File: src/rtl/mmio_keys_pkg.sv
// Shared register layout, default key codes and reset values for the mmio_keys block.
package mmio_keys_pkg;

  localparam int CTRL_FIFO_EN = 0;
  localparam int CTRL_IRQ_EN  = 1;
  localparam int CTRL_REL_EN  = 2;

  localparam int STAT_OVF_BIT = 7;
  localparam int STAT_CNT_W   = 5;

  localparam logic [31:0] DEFAULT_KEYMAP  = 32'h6177_7364;
  localparam logic [7:0]  RESET_LAST_CODE = 8'h73;
  localparam logic [7:0]  REL_FLAG        = 8'h80;

  // Field order mirrors the CTRL bit indices so a raw byte slice casts directly.
  typedef struct packed {
    logic rel_en;
    logic irq_en;
    logic fifo_en;
  } ctrl_t;

  function automatic logic [7:0] status_word(input logic ovf, input logic [STAT_CNT_W-1:0] cnt);
    return {ovf, 2'b00, cnt};
  endfunction

endpackage

File: src/rtl/key_debounce.sv
// One key: 2-flop synchronizer, stability counter, one-cycle press/release pulses on stable-level edges.
module key_debounce #(
  parameter int CYCLES = 16
) (
  input  logic clock,
  input  logic reset,
  input  logic key_raw,
  output logic press,
  output logic rel
);

  localparam int CW = $clog2(CYCLES + 1);
  localparam logic [CW-1:0] LAST = CW'(CYCLES - 1);

  logic [1:0]    sync;
  logic          level;
  logic [CW-1:0] cnt;

  always_ff @(posedge clock or posedge reset) begin
    if (reset) begin
      sync  <= 2'b11;
      level <= 1'b1;
      cnt   <= '0;
      press <= 1'b0;
      rel   <= 1'b0;
    end else begin
      sync  <= {sync[0], key_raw};
      press <= 1'b0;
      rel   <= 1'b0;
      // Any sample matching the current level restarts the stability run.
      if (sync[1] == level) begin
        cnt <= '0;
      end else if (cnt == LAST) begin
        level <= sync[1];
        cnt   <= '0;
        press <= ~sync[1];
        rel   <= sync[1];
      end else begin
        cnt <= cnt + 1'b1;
      end
    end
  end

endmodule

File: src/rtl/mmio_keys.sv
// Memory-mapped keypad: debounced keys become codes, delivered through an event FIFO or a
// legacy last-code register, with CTRL/STATUS registers and a level interrupt.
module mmio_keys
  import mmio_keys_pkg::*;
#(
  parameter int                    NUM_KEYS        = 4,
  parameter int                    FIFO_DEPTH      = 8,
  parameter int                    DEBOUNCE_CYCLES = 16,
  parameter logic [NUM_KEYS*8-1:0] KEYMAP          = DEFAULT_KEYMAP,
  parameter logic [15:0]           DATA_ADDR       = 16'h00ff,
  parameter logic [15:0]           CTRL_ADDR       = 16'h4003,
  parameter logic [15:0]           STATUS_ADDR     = 16'h4004
) (
  input  logic                clock,
  input  logic                reset,
  input  logic [15:0]         addr,
  input  logic                rw,
  input  logic                valid,
  input  logic [7:0]          data_in,
  output logic [7:0]          data_out,
  output logic                hit,
  input  logic [NUM_KEYS-1:0] keys,
  output logic                irq
);

  localparam int AW = (FIFO_DEPTH > 1) ? $clog2(FIFO_DEPTH) : 1;
  localparam int CW = $clog2(FIFO_DEPTH) + 1;

  logic [NUM_KEYS-1:0] ev_press, ev_rel, pend_press, pend_rel, clr_press, clr_rel;
  logic                deq_vld;
  logic [7:0]          deq_code;

  ctrl_t               ctrl, ctrl_nxt;
  logic                ovf, ovf_nxt;
  logic [CW-1:0]       count, count_nxt;
  logic [AW-1:0]       wr_ptr, rd_ptr;
  logic [7:0]          mem [FIFO_DEPTH];
  logic [7:0]          last_code, rd_dat;

  logic acc_data, acc_ctrl, acc_stat, mapped, pop, push, push_ok, full, flush;
  logic data_in_unused;

  for (genvar g = 0; g < NUM_KEYS; g++) begin : g_key
    key_debounce #(.CYCLES(DEBOUNCE_CYCLES)) u_deb (
      .clock   (clock),
      .reset   (reset),
      .key_raw (keys[g]),
      .press   (ev_press[g]),
      .rel     (ev_rel[g])
    );
  end

  // Lowest pending press wins; otherwise the lowest pending release.
  always_comb begin
    deq_code  = '0;
    clr_press = '0;
    clr_rel   = '0;
    for (int k = NUM_KEYS - 1; k >= 0; k--) begin
      if (pend_rel[k]) begin
        clr_rel    = '0;
        clr_rel[k] = 1'b1;
        deq_code   = KEYMAP[k*8 +: 8] | REL_FLAG;
      end
    end
    if (|pend_press) begin
      clr_rel = '0;
      for (int k = NUM_KEYS - 1; k >= 0; k--) begin
        if (pend_press[k]) begin
          clr_press    = '0;
          clr_press[k] = 1'b1;
          deq_code     = KEYMAP[k*8 +: 8];
        end
      end
    end
    deq_vld = (|pend_press) | (|pend_rel);
  end

  assign data_in_unused = ^data_in[7:3];

  assign acc_data = valid && (addr == DATA_ADDR);
  assign acc_ctrl = valid && (addr == CTRL_ADDR);
  assign acc_stat = valid && (addr == STATUS_ADDR);
  assign mapped   = acc_data | acc_ctrl | acc_stat;

  assign full    = (count == CW'(FIFO_DEPTH));
  assign pop     = acc_data && rw && ctrl.fifo_en && (count != '0);
  assign push    = deq_vld && ctrl.fifo_en;
  assign push_ok = push && (!full || pop);
  assign flush   = acc_ctrl && !rw && ctrl.fifo_en && !data_in[CTRL_FIFO_EN];

  always_comb begin
    ctrl_nxt  = (acc_ctrl && !rw) ? ctrl_t'(data_in[2:0]) : ctrl;
    // A drop in the same cycle as a STATUS read keeps the flag set.
    ovf_nxt   = (push && full && !pop) | (ovf & ~(acc_stat && rw));
    count_nxt = flush ? '0 : count + CW'(push_ok) - CW'(pop);
    rd_dat    = last_code;
    if (acc_data) rd_dat = pop ? mem[rd_ptr] : last_code;
    else if (acc_ctrl) rd_dat = {5'b0, ctrl};
    else if (acc_stat) rd_dat = status_word(ovf, STAT_CNT_W'(count));
  end

  always_ff @(posedge clock or posedge reset) begin
    if (reset) begin
      data_out   <= '0;
      hit        <= 1'b0;
      irq        <= 1'b0;
      ctrl       <= '0;
      ovf        <= 1'b0;
      count      <= '0;
      wr_ptr     <= '0;
      rd_ptr     <= '0;
      pend_press <= '0;
      pend_rel   <= '0;
      last_code  <= RESET_LAST_CODE;
    end else begin
      hit        <= mapped;
      if (mapped && rw) data_out <= rd_dat;
      ctrl       <= ctrl_nxt;
      ovf        <= ovf_nxt;
      count      <= count_nxt;
      irq        <= ctrl_nxt.irq_en & ((count_nxt != '0) | ovf_nxt);
      pend_press <= (pend_press & ~clr_press) | ev_press;
      pend_rel   <= (pend_rel & ~clr_rel) | (ev_rel & {NUM_KEYS{ctrl.rel_en}});
      if (flush) begin
        wr_ptr <= '0;
        rd_ptr <= '0;
      end else begin
        if (push_ok) wr_ptr <= wr_ptr + 1'b1;
        if (pop)     rd_ptr <= rd_ptr + 1'b1;
      end
      if (pop) last_code <= mem[rd_ptr];
      else if (deq_vld && !ctrl.fifo_en) last_code <= deq_code;
    end
  end

  always_ff @(posedge clock) begin
    if (push_ok) mem[wr_ptr] <= deq_code;
  end

endmodule

File: config.mk
export PLATFORM = asap7
export DESIGN_NAME = mmio_keys
export DESIGN_NICKNAME = d
export VERILOG_FILES = /design/src/rtl/mmio_keys_pkg.sv /design/src/rtl/key_debounce.sv /design/src/rtl/mmio_keys.sv
export SDC_FILE = /design/constraint.sdc
export NUM_CORES = 1
export LEC_CHECK = 0
export BUFFER_PORTS_ARGS = -buffer_cell BUFx2_ASAP7_75t_R
export CORE_ASPECT_RATIO = 1.25
export CORE_MARGIN = 1.5
export CORE_UTILIZATION = 47
export CORNER = TC
export DETAILED_ROUTE_END_ITERATION = 8
export PLACE_DENSITY = 0.64
export SLEW_MARGIN = 5
export SYNTH_ARGS = -nofsm -noshare
export SYNTH_HDL_FRONTEND = slang
export SYNTH_HIERARCHICAL = 1
export SYNTH_MINIMUM_KEEP_SIZE = 0
export SYNTH_SLANG_ARGS = --single-unit
File: constraint.sdc
# times in ps, capacitances in fF
create_clock -name clock -period 980 [get_ports clock]
set_input_delay 49 -clock clock [delete_from_list [all_inputs] [get_ports clock]]
set_output_delay 49 -clock clock [all_outputs]
set_load 2 [all_outputs]
==> out/results.env, run 1 <==
STATUS='complete, no violations'
POSTCTSSETUPBUFFERS=0
PEAKVDDDROP_V=0.00105
CORE_AREA_UM2=172
WORSTSETUPPATHTYPE='flip-flop to flip-flop'
GLOBALROUTE.TOTALOVERFLOW=0
LAYOUT.NETS=744
FINAL-SETUP-VIOL-COUNT=0
REG2REG_SETUP_SLACK_PS=516
GP_CONGESTION=0.558
IO_PINS=42
LEAKAGE_nW=80.9
PORT_BUFFERS=36
WORST_EP_REQUIRED_TIME_PS=1056
SYNTHESIS.AREA_PER_INSTANCE_UM2=0.140
CTS_MAX_PATH_BUFFERS=2
SYNTHESIS.INSTANCES=584
STDCELL_AREA_UM2=96.1
NETLIST_AREA_UM2=81.8
CLK_ROOT_BUFFER_CELL='BUFx4_ASAP7_75t_R'
WL_M3_UM=796
SYNTH_TOP_CELL_BY_AREA='DFFASRHQNx1_ASAP7_75t_R'
RSZ0062_AT_GRT='no'
SYNTHDISTINCTLIBCELLS=36
LAYOUT.CELLS.MOST_COMMON='INVx1_ASAP7_75t_R'
FF_TO_FF_END='irq'
POST_DRT_VIA_CELL_RATIO=6.44
FINALWIRELENGTH_UM=1440
CRITPATHCAPTURETYPE='flip-flop'
POSTSYNTHREGISTERBITS=116
TOTALNEGATIVESETUPSLACK_PS=0
NUMBER_OF_GLOBAL_ROUTE_VIAS_BEFORE_REPAIR=5251
DETAIL_ROUTE.WL_PER_CELL_UM=1.73
YOSYS_WARNINGS=36
POWER.DENSITY_mW_PER_MM2=2920
SYNTH_SEQ_AREA_SHARE_PCT=49.5
MIN_PERIOD_OVER_PERIOD_PCT=47.3
FINAL.MIN_CLOCK_PERIOD_PS=464
HOLDCRITPATHCLASS='input pin to flip-flop'
LAYOUT.CELLS.MOST_COMMON_LIST='92 x INVx1_ASAP7_75t_R, 76 x DFFASRHQNx1_ASAP7_75t_R, 76 x TIEHIx1_ASAP7_75t_R'
FF2FF_PATH_DEPTH=12
SYNTH_TOP_CELLS_BY_AREA='DFFASRHQNx1_ASAP7_75t_R 35%, DFFHQNx1_ASAP7_75t_R 14%, NAND2x1_ASAP7_75t_R 7.5%'
ROW_COUNT=54
CP.ARRIVAL_PS=539
WORST_HOLD_PATH.ENDPOINT='ctrl[2]'
CRITPATHMAXFANOUT=7
ROUTE.ANTENNA.REMAINING_NETS=0
GLOBAL_ROUTE_WIRE_LENGTH_BEFORE_REPAIR_UM=2400
FP.DIEW_UM=14.8
AREAGROWTHSYNTHTOFINISH_PCT=17.5
INITIALDRTVIOLATIONCOUNT=128
DRT-M2-WL_UM=516
DRC=0
COUNT_OF_VIAS_PLACED_BY_THE_DETAILED_ROUTER=5360
TIMING.FINAL.MAX_SLEW_VIOLATIONS=0
GRT_START_MAX_NET_PINS=37
CAP_VIOL_MAX_COUNT=0
NUM_ANTENNA_CELLS=0
FIN_SKEW_PS=5.45
POST_ROUTE_CELLS_DRIVE_ABOVE_1_SHARE_PCT=29.1
H-TREE-DEPTH=4
ROUTED-WL-M4_UM=77
P_TOTAL_W=0.000281
DP_HPWL_UM=1040
CLOCK_PIN_SLEW_ON_THE_WORST_SETUP_AND_HOLD_PATHS_PS=16
GLOBALROUTETOTALUTIL_PCT=6.99
DIE_H_UM=17.7
NUMCLOCKSINKS=116
WORSTHOLDSTART='data_in[2]'
FLOORPLAN.INITIALDENSITY_PCT=47.6
WORST-SLEW-PIN-TRANSITION_PS=149
WORSTHOLDPATHCELLS=3
WORST_SKEW_PAIR.LATE_LATENCY_PS=83
YOSYSTOPAREACELLSHARE_PCT=35.2
FMAX_GHz=2.16
REG2REG_FROM='pend_press[1]'
FLOORPLAN.DIE_AREA_UM2=263
DRT_PRE_ANTENNA_ITERS=4
CRIT_PATH_START_KIND='flip-flop'
TIMING.FINAL.HOLD_VIOLATIONS=0
TRITONCTS='done'
TIMING.SLEW.HEADROOM_PCT=53.5
CTS_MADE_BUFFERS=17
PLACED_CELL_AREA_UM2=89.2
==> state kept, by name, summed over array words and instances (netlist names) <==
signal,count
g_key.u_deb/sync,8
g_key.u_deb/cnt,20
mem,40
data_out,7
pend_rel,4
irq,1
pend_press,4
ctrl,3
g_key.u_deb/level,4
hit,1
g_key.u_deb/rel,4
g_key.u_deb/press,4
ovf,1
last_code,5
count,4
wr_ptr,3
rd_ptr,3
==> metal layers <==
metal	share of wire, %	up-vias	track usage, %
M7	0	-	0
M6	0	0	0
M5	3.5	0	2.52
M4	5.3	46	2.02
M3	55	185	15.4
M2	36	3013	13.9
M1	-	2116	-
==> how the worst max path moves through the flow <==
| stage | startpoint | to | slack (ps) |
|---|---|---|---|
| detailed placement | pend_press[1] | irq | 522 |
| CTS | pend_press[1] | irq | 518 |
| floorplan | pend_press[1] | irq | 546 |
| global route | pend_press[1] | irq | 508 |
| global placement | pend_press[1] | irq | 525 |
| finish | pend_press[1] | irq | 516 |
==> cell usage after synthesis, drive strengths merged <==
| cell | count |
|---|---|
| AND3 | 46 |
| OAI21 | 8 |
| OR2 | 5 |
| NOR2 | 11 |
| BUF | 19 |
| OR4 | 14 |
| XNOR2 | 6 |
| AND5 | 2 |
| FA | 1 |
| OA31 | 1 |
| AOI211 | 1 |
| OAI22 | 2 |
| DFFASRHQN | 76 |
| OR5 | 2 |
| INV | 92 |
| NOR3 | 3 |
| AO222 | 1 |
| AOI21 | 5 |
| AND2 | 24 |
| TIEHI | 5 |
| AOI22 | 2 |
| AO221 | 3 |
| NAND3 | 1 |
| XOR2 | 8 |
| AO22 | 1 |
| DFFHQN | 40 |
| OR3 | 28 |
| OA21 | 41 |
| AO21 | 38 |
| NAND2 | 70 |
| AND4 | 4 |
| OA211 | 24 |
==> critical path, stage by stage, from the launching register on <==
cell	delay [ps]
DFFASRHQNx1_ASAP7_75t_R	83
AND5x2_ASAP7_75t_R	59
AOI21x1_ASAP7_75t_R	22
OR5x1_ASAP7_75t_R	58
OA21x2_ASAP7_75t_R	24
OR2x2_ASAP7_75t_R	25
FAx1_ASAP7_75t_R	23
XNOR2x2_ASAP7_75t_R	41
XNOR2x2_ASAP7_75t_R	26
AND2x2_ASAP7_75t_R	20
OR3x1_ASAP7_75t_R	27
AO21x1_ASAP7_75t_R	23
OA21x2_ASAP7_75t_R	24
==> cell families after synthesis <==
| family | after synthesis | synth area share [%] |
|---|---|---|
| AOI/OAI and AO/OA | 127 | 16.6 |
| xor gates and xnor gates | 14 | 2.75 |
| adders and majority gates | 1 | 0.250 |
| buffers and inverters | 111 | 6.97 |
| DFF | 116 | 49.5 |
| other | 5 | 0.267 |
| and+or+nand+nor | 210 | 23.7 |
==> layout make-up <==
cell class	instances	area [um2]
Fill cell	909	75.5
Sequential cell	116	40.5
Multi-Input combinational cell	352	35.4
Timing Repair Buffer	56	4.11
Inverter	92	4.02
Clock buffer	18	3.57
Tie cell	76	3.32
Tap cell	108	3.15
Clock inverter	14	2.07
==> per-stage QoR <==
| stage | instances | util [%] | worst slack, ps | hold WS, ps |
|---|---|---|---|---|
| floorplan | 655 | - | 546 | 38.6 |
| global placement | 782 | 51.9 | 525 | 47.1 |
| detailed placement | 782 | 51.9 | 522 | 47.5 |
| CTS | 831 | 56.0 | 518 | 0.418 |
| global route | 832 | 56.0 | 508 | 1.12 |
| finish | 832 | 56.0 | 516 | 5.25 |
==> timing repair <==
action / 4_1_cts / 5_1_grt
hold buffers: 17 / 1
resized for setup: 0 / 0
hold endpoints to repair: 36 / 1
==> power breakdown <==
group,leakage [nW],switching [W],internal [W]
logic,53.1,0.00000790,0.00000652
registers,20.7,0.00000241,0.000110
clock network,7.13,0.0000700,0.0000841
Note: power is estimated with default switching activity, not from simulation.
==> inputs of run 2 (changes only) <==
clock period = 460 ps   (was 980 ps; I/O delays follow)
==> run 2 against run 1 <==
Effect of this change: first-iteration DRC count is 2.3% higher; worst hold slack better by 3.2 ps; sequential power is 110% higher; clock skew is 0.16 ps lower; non-clock buffer count is 25 higher; via count is 2.0% higher; flip-flop and latch count stayed put; worst setup slack worse by 500 ps; highest routed layer unchanged.
==> out/results.env, run 2 (same netlist as run 1, synthesis figures left out) <==
RSZ0062_AT_GRT='no'
FINALWIRELENGTH_UM=1460  # +1.5%
CP-STARTPOINT='pend_rel[0]'
CELL_COUNT_ALONG_THE_CRITICAL_PATH=12  # unchanged
NUMCLOCKSINKS=116  # unchanged
FF2FF_PATH_DEPTH=12  # unchanged
LEAKAGE_nW=85.4  # +5.7%
CELL_FAMILY_WITH_MOST_CP_DELAY='simple AND/OR/NAND/NOR gates'
TIMING.FINAL.MAX_SLEW_VIOLATIONS=0  # unchanged
DRT_PRE_ANTENNA_ITERS=3  # -1
CRITICAL_PATH.N_BUFFERS_INVERTERS=0  # unchanged
CLK_ROOT_BUFFER_CELL='BUFx4_ASAP7_75t_R'
GLOBALROUTE.TOTALOVERFLOW=0  # unchanged
ROW_COUNT=54  # unchanged
CLOCK_PIN_SLEW_ON_THE_WORST_SETUP_AND_HOLD_PATHS_PS=14  # -2 ps
CTS_MADE_BUFFERS=17  # unchanged
TOTALNEGATIVESETUPSLACK_PS=0  # unchanged
GLOBALROUTETOTALUTIL_PCT=7.22  # +0.23 points
POWER.DENSITY_mW_PER_MM2=6570  # +120%
WORSTSETUPPATHTYPE='flip-flop to flip-flop'
SLOWEST_DELAY_PS=70  # -13 ps
CAP_VIOL_MAX_COUNT=0  # unchanged
NUMBER_OF_GLOBAL_ROUTE_VIAS_BEFORE_REPAIR=5270  # +0.36%
LARGEST_REGISTER_FFS=40  # unchanged
REG2REG_FROM='pend_rel[0]'
GP_CONGESTION=0.549  # -1.6%
SEQCELLAREA_UM2=40.5  # unchanged
COUNT_OF_VIAS_PLACED_BY_THE_DETAILED_ROUTER=5466  # +2.0%
ROUTE.ANTENNA.REMAINING_NETS=0  # unchanged
FMAX_GHz=2.27  # +5.3%
CRITPATHCAPTURE='irq'
MIN_PERIOD_OVER_PERIOD_PCT=95.7  # +48 points
H-TREE-DEPTH=4  # unchanged
POST_DRT_VIA_CELL_RATIO=6.38  # -1.0%
WORST-SLEW-PIN-TRANSITION_PS=227  # +78.3 ps
CRITPATHCAPTURETYPE='flip-flop'
FILL_CELLS=899  # -1.1%
AREAGROWTHSYNTHTOFINISH_PCT=20.1
LAYOUT.CELLS.MOST_COMMON_LIST='92 x INVx1_ASAP7_75t_R, 76 x DFFASRHQNx1_ASAP7_75t_R, 76 x TIEHIx1_ASAP7_75t_R'
FINAL.MIN_CLOCK_PERIOD_PS=440  # -23.5 ps
HOLDCRITPATHCLASS='input pin to flip-flop'
FINAL-SETUP-VIOL-COUNT=0  # unchanged
FLOORPLAN.INITIALDENSITY_PCT=47.6  # unchanged
IO_PINS=42  # unchanged
PORT_BUFFERS=36  # unchanged
CP.ARRIVAL_PS=516  # -23 ps
FLOORPLAN.DIE_AREA_UM2=263  # unchanged
FP.DIEW_UM=14.8  # unchanged
CPMAXSTAGEDELAYCELL='DFFASRHQNx1_ASAP7_75t_R'
LAYOUT.CELLS.MOST_COMMON='INVx1_ASAP7_75t_R'
DETAIL_ROUTE.WL_PER_CELL_UM=1.71  # -1.4%
GRT_START_MAX_NET_PINS=35  # -5.4%
MULTI_INPUT_COMB_AREA_UM2=35.4  # unchanged
LARGEST-REGISTER='mem'
WL_M3_UM=772  # -3.0%
CTS_MAX_PATH_BUFFERS=2  # unchanged
REG.LARGEST.LIST='mem x40, g_key.u_deb/cnt x20, g_key.u_deb/sync x8'
TRITONCTS='done'
DIE_H_UM=17.7  # unchanged
CRITICAL_PATH.CELL_CHAIN='AND5x2 > AOI21x1 > OR5x1 > OA21x2 > OR2x2 > FAx1 > XNOR2x2 > XNOR2x2 > AND2x2 > OR3x1 > AO21x1 > OA21x2'
NUM_ANTENNA_CELLS=0  # unchanged
TIMING.FINAL.HOLD_VIOLATIONS=0  # unchanged
DP_HPWL_UM=1050  # +0.91%
POST_ROUTE_CELLS_DRIVE_ABOVE_1_SHARE_PCT=31.5  # +2.4 points
FF_TO_FF_END='irq'
LAYOUT.NETS=769  # +3.4%
STATUS='complete, no violations'
WORST_SKEW_PAIR.LATE_LATENCY_PS=84  # about the same
CRITPATHMAXFANOUT=6  # -1
ROUTED-WL-M4_UM=94  # +22%
DRT-M2-WL_UM=545  # +5.6%
WORST_EP_REQUIRED_TIME_PS=536  # -520 ps
PEAKVDDDROP_V=0.00236  # +130%
CRIT_PATH_START_KIND='flip-flop'
CORE_AREA_UM2=172  # unchanged
INITIALDRTVIOLATIONCOUNT=131  # +2.3%
CORE_UTILIZATION_OF_THE_FINISHED_LAYOUT_PCT=57.2  # +1.2 points
REG2REG_SETUP_SLACK_PS=20  # -496 ps
FIN_SKEW_PS=5.28  # -0.164 ps
GLOBAL_ROUTE_WIRE_LENGTH_BEFORE_REPAIR_UM=2450  # +2.3%
TIMING.SLEW.HEADROOM_PCT=29.0  # -24 points
DRC=0  # unchanged
run 2: cell count changes in the layout (fill, tap and decap cells not counted), sizes merged:
| cell | before | now |
|---|---|---|
| INV | 103 | 96 |
| BUF | 74 | 109 |
| CKINVDC | 3 | 0 |
run 2: worst min path at each step:
stage | cells past startpoint | end | slack, ps | start
2_1_floorplan | 0 | g_key[0].u_deb/sync[0] | 13 | keys[0]
3_3_place_gp | 1 | g_key[0].u_deb/sync[0] | 29 | keys[0]
3_5_place_dp | 1 | g_key[2].u_deb/sync[0] | 28 | keys[2]
4_1_cts | 5 | g_key[3].u_deb/sync[0] | 4 | keys[3]
5_1_grt | 5 | g_key[2].u_deb/sync[0] | 4 | keys[2]
6_report | 5 | g_key[2].u_deb/sync[0] | 8 | keys[2]
run 2: layout make-up:
class | instances | share of cell area [%]
repair buffers | 81 | 6.19
clock buffers | 28 | 5.57
multi-input cells | 352 | 36.0
inverters | 92 | 4.10
tie cells | 76 | 3.38
clock inverters | 4 | 0.327
flip-flops and latches | 116 | 41.2
well taps | 108 | 3.21
run 2: timing repair:
action | in CTS | in global routing
hold endpoints to repair | 52 | 0
setup buffers | 0 | 0
resized for setup | 0 | 0
hold buffers | 33 | 0
run 2: worst register-to-register path, delay by kind of cell, from the launching register on:
| family | cells | stage delay (ps) |
|---|---|---|
| AOI/OAI and AO/OA | 4 | 93 |
| xor gates and xnor gates | 2 | 67 |
| adders and majority gates | 1 | 24 |
| DFF | 1 | 70 |
| and+or+nand+nor | 5 | 179 |
run 2: metal layers:
layer	vias to the layer above	global-route usage, %	share of wire (%)
M2	3017	15.5	37
M6	0	0	0
M7	-	0	0
M5	0	2.64	3.5
M3	229	15.0	53
M4	54	2.07	6.4
M1	2166	-	-
run 2: metrics by stage:
step                      cells  total power, W  setup slack (ps)  hold slack [ps]  cell area (um2)
final                       857        0.000646              19.9             8.49             98.2
after global routing        857        0.000662              6.24             4.03             98.2
after CTS                   857        0.000649              19.6             3.87             98.2
after detailed placement    792        0.000274              25.5             28.5             90.0
after global placement      792        0.000273              29.8             28.6             90.0
after floorplan             655        0.000266              26.4             12.6             84.9
run 2: where the power goes:
| group | internal [W] | switching (W) | leakage (nW) | total, W |
|---|---|---|---|---|
| combinational | 0.0000153 | 0.0000173 | 56.3 | 0.0000326 |
| sequential | 0.000235 | 0.00000513 | 20.7 | 0.000240 |
| clock | 0.000246 | 0.000128 | 8.42 | 0.000373 |
| total | 0.000496 | 0.000150 | 85.4 | 0.000646 |
==> inputs of run 3 (changes only) <==
ABC_AREA = 1   (was not set)
==> run 3 against run 2 <==
Effect of this change: total power decreased by 6.5%; synthesized area increased by 8.8%; fmax increased by 9.8%; count of clock-buffer cells in the layout increased by 3; worst setup slack improved by 39 ps; cell count increased by 7.0%; global-route usage decreased by 0.34 points; wire length increased by 3.6%; first-iteration DRC count decreased by 37%; register-to-register slack improved by 39 ps; flip-flop and latch count unchanged; clock skew increased by 2.1 ps.
==> out/results.env, run 3 <==
SW_FRAC_OF_TOTAL_PCT=23.1  # -0.19 points
AREAGROWTHSYNTHTOFINISH_PCT=17.1
WORST-SLEW-PIN-TRANSITION_PS=233  # +5.28 ps
FINAL-SETUP-VIOL-COUNT=0  # unchanged
SEQUENTIALPOWERSHARE_PCT=39.5  # +2.4 points
FINALWIRELENGTH_UM=1520  # +3.6%
LEAKAGE_nW=86.8  # +1.6%
REG2REG_FROM='count[0]'
GP_CONGESTION=0.540  # -1.7%
MIN_PERIOD_OVER_PERIOD_PCT=87.1  # -8.5 points
TIMING.FINAL.MAX_SLEW_VIOLATIONS=0  # unchanged
ROW_COUNT=56  # +3.7%
INITIALDRTVIOLATIONCOUNT=83  # -37%
WORST_EP_REQUIRED_TIME_PS=523  # -13 ps
NET-SWITCHING-POWER_W=0.000139  # -7.3%
CTS_MAX_PATH_BUFFERS=2  # unchanged
CLOCK_PIN_SLEW_ON_THE_WORST_SETUP_AND_HOLD_PATHS_PS=14  # about the same
LARGEST_REGISTER_FFS=40  # unchanged
DRC=0  # unchanged
GLOBALROUTE.TOTALOVERFLOW=0  # unchanged
FINAL.MIN_CLOCK_PERIOD_PS=401  # -39.3 ps
SYNTH_SEQ_AREA_SHARE_PCT=45.5  # -4.0 points
LAYOUT.CELLS.MOST_COMMON_LIST='112 x INVx1_ASAP7_75t_R, 88 x NAND2x1_ASAP7_75t_R, 76 x DFFASRHQNx1_ASAP7_75t_R, 76 x TIEHIx1_ASAP7_75t_R, 69 x BUFx2_ASAP7_75t_R'
NUMBER_OF_GLOBAL_ROUTE_VIAS_BEFORE_REPAIR=5499  # +4.3%
POSTSYNTHREGISTERBITS=116  # unchanged
CP-STARTPOINT='count[0]'
ROUTE.ANTENNA.REMAINING_NETS=0  # unchanged
YOSYS_WARNINGS=36  # unchanged
CLK_ROOT_BUFFER_CELL='BUFx4_ASAP7_75t_R'
CORE_UTILIZATION_OF_THE_FINISHED_LAYOUT_PCT=56.2  # -1.0 points
TRITONCTS='done'
CRITPATHCAPTURETYPE='flip-flop'
SYNTH.TOP_CELLS.BY_COUNT='112 x INVx1_ASAP7_75t_R, 88 x NAND2x1_ASAP7_75t_R, 76 x DFFASRHQNx1_ASAP7_75t_R, 51 x OAI21x1_ASAP7_75t_R, 45 x NOR2x1_ASAP7_75t_R'
RSZ0062_AT_GRT='no'
SYNTHARSTFLOPSHARE_PCT=65.5  # unchanged
SYNTH_TOP_CELLS_BY_AREA='DFFASRHQNx1_ASAP7_75t_R 32%, DFFHQNx1_ASAP7_75t_R 13%, NAND2x1_ASAP7_75t_R 8.6%'
IO_PINS=42  # unchanged
COUNT_OF_VIAS_PLACED_BY_THE_DETAILED_ROUTER=5558  # +1.7%
PORT_BUFFERS=36  # unchanged
WORST_SKEW_PAIR.LATE_LATENCY_PS=84  # about the same
POST_ROUTE_CELLS_DRIVE_ABOVE_1_SHARE_PCT=23.5  # -8.0 points
GRT_START_MAX_NET_PINS=26  # -26%
FLOORPLAN.DIE_AREA_UM2=281  # +7.2%
HOLDCRITPATHCLASS='input pin to async pin'
TIMING.FINAL.HOLD_VIOLATIONS=0  # unchanged
CPMAXSTAGEDELAYCELL='DFFASRHQNx1_ASAP7_75t_R'
CORE_AREA_UM2=185  # +8.0%
CRITPATHMAXFANOUT=12  # +6
DIE_H_UM=18.4  # +3.6%
NUMCLOCKSINKS=116  # unchanged
FLOORPLAN.INITIALDENSITY_PCT=48.0  # +0.38 points
TIMING.CRITICAL_PATH.MODE_CELL='OAI21x1_ASAP7_75t_R'
NUM_ANTENNA_CELLS=0  # unchanged
GLOBAL_ROUTE_WIRE_LENGTH_BEFORE_REPAIR_UM=2540  # +3.8%
FMAX_GHz=2.50  # +9.8%
LAYOUT.NETS=825  # +7.3%
GLOBALROUTETOTALUTIL_PCT=6.88  # -0.34 points
DETAIL_ROUTE.WL_PER_CELL_UM=1.65  # -3.2%
DP_HPWL_UM=1190  # +13%
POWER.DENSITY_mW_PER_MM2=5790  # -12%
TOTALNEGATIVESETUPSLACK_PS=0  # unchanged
FINAL_CRITICAL_PATH_SETUP_SLACK_PS=59.2  # +39.3 ps
TIMING.SLEW.HEADROOM_PCT=27.3  # -1.6 points
SYNTH.MOST_COMMON_CELL='INVx1_ASAP7_75t_R'
STATUS='complete, no violations'
H-TREE-DEPTH=4  # unchanged
CAP_VIOL_MAX_COUNT=0  # unchanged
CRITICAL_PATH.CELL_CHAIN='NAND2x1 > OAI21x1 > NOR2x2 > NAND2x2 > OAI21x1 > NAND3x1 > FAx1 > OAI21x1 > NAND3x1 > NOR2x1 > AOI21x1'
LARGEST-REGISTER='mem'
FP.DIEW_UM=15.3  # +3.4%
DRT_PRE_ANTENNA_ITERS=2  # -1
REG2REG_SETUP_SLACK_PS=59  # +39 ps
SYNTHESIS.AREA_PER_INSTANCE_UM2=0.137  # -2.1%
POST_DRT_VIA_CELL_RATIO=6.06  # -5.0%
NETLIST_AREA_UM2=89.0  # +8.8%
POWER_FRAC_CLOCK_PCT=55.5  # -2.3 points
SYNTH_TOP_CELL_BY_AREA='DFFASRHQNx1_ASAP7_75t_R'
WORSTSETUPPATHTYPE='flip-flop to flip-flop'
SYNTHDISTINCTLIBCELLS=39  # +8.3%
LAYOUT.CELLS.MOST_COMMON='INVx1_ASAP7_75t_R'
SLOWEST_DELAY_PS=72  # +2 ps
POSTCTSSETUPBUFFERS=0  # unchanged
INTERNAL_POWER_W=0.000465  # -6.3%
YOSYSTOPAREACELLSHARE_PCT=32.4  # -2.9 points
PEAKVDDDROP_V=0.00198  # -16%
CRIT_PATH_START_KIND='flip-flop'
FIN_SKEW_PS=7.36  # +2.07 ps
SYNTHESIS.INSTANCES=649  # +11%
REG.LARGEST.LIST='mem x40, g_key.u_deb/cnt x20, g_key.u_deb/sync x8'
DP_SLACK_PS=59.0  # +33.5 ps
SYNTHFLOPTYPE='DFFASRHQNx1_ASAP7_75t_R'
COMB_POWER_SHARE_PCT=5.0  # about the same
FILL_CELLS=999  # +11%
CTS_MADE_BUFFERS=17  # unchanged
CP.ARRIVAL_PS=464  # -52 ps
-- run 3: cell types whose count changed after synthesis, sizes merged, moves of 5 or more --
cell,previous run,this run
AND3,46,36
AO21,38,22
AOI21,5,29
INV,92,116
NAND2,70,101
NAND3,1,6
NOR2,11,57
OA21,41,15
OA211,24,2
OAI21,8,51
OR3,28,17
OR4,14,0
XNOR2,6,1
-- run 3: timing repair --
| action | 4_1_cts | 5_1_grt |
|---|---|---|
| hold buffers | 28 | 0 |
| endpoints found under the hold margin | 55 | 0 |
| gates resized for setup | 0 | 0 |
-- run 3: worst paths after layout --
kind / to / cells past startpoint
hold reg to reg: g_key[0].u_deb/sync[1] / 1
max in group asynchronous: data_out[3] / 4
setup reg to reg: irq / 11
setup / recovery: irq / 11
hold / removal: g_key[3].u_deb/press / 4
min in group clock: data_out[6] / 4
-- run 3: final cells by class --
class / instances / area, um2 / area share [%]
Clock buffer: 31 / 5.12 / 4.91
Clock inverter: 1 / 0.0729 / 0.0699
Inverter: 116 / 5.18 / 4.97
Multi-Input combinational cell: 396 / 41.7 / 40.0
Sequential cell: 116 / 40.5 / 38.8
Tap cell: 112 / 3.27 / 3.13
Tie cell: 76 / 3.32 / 3.19
Timing Repair Buffer: 69 / 5.10 / 4.90
-- run 3: routing by layer --
metal  up-vias  wire (um)  GRT usage (%)
M2        3067        554           14.2
M7           -          0              0
M4          42         72           1.70
M5           0         49           2.26
M6           0          0              0
M3         185        840           15.2
M1        2264          -              -
-- run 3: worst max-delay path, delay by kind of cell, from the launching register on --
kind | cells | cell delay, ps
AO/OA/AOI/OAI | 4 | 93
adder cells (fa/ha/maj) | 1 | 58
flip-flops | 1 | 72
AND/OR/NAND/NOR | 6 | 156
-- run 3: kinds of logic (layout without fill, tap and decap cells) --
logic type,count (synthesis),in the layout,synth area share [%]
flops,116,116,45.5
xor+xnor,8,8,1.44
fa+ha+maj,1,1,0.229
compound gates,136,136,17.3
buf+inv,132,217,7.45
other cells,5,76,0.246
simple gates,251,251,27.8
-- run 3: metrics by stage --
step / hold slack [ps] / area (um2) / instances / power [W]
3_5_place_dp: 28.5 / 97.0 / 857 / 0.000271
6_report: 1.58 / 104 / 917 / 0.000604
3_3_place_gp: 28.6 / 97.0 / 857 / 0.000270
5_1_grt: 0.442 / 104 / 917 / 0.000620
2_1_floorplan: 12.6 / 92.1 / 720 / 0.000264
4_1_cts: 1.71 / 104 / 917 / 0.000608
-- run 3: power groups by stage --
stage | clock (W) | combinational, W | sequential [W]
detailed placement | 0 | 0.0000264 | 0.000244
floorplan | 0 | 0.0000197 | 0.000244
finish | 0.000335 | 0.0000300 | 0.000239
CTS | 0.000340 | 0.0000300 | 0.000239
global route | 0.000350 | 0.0000319 | 0.000239
global placement | 0 | 0.0000260 | 0.000244
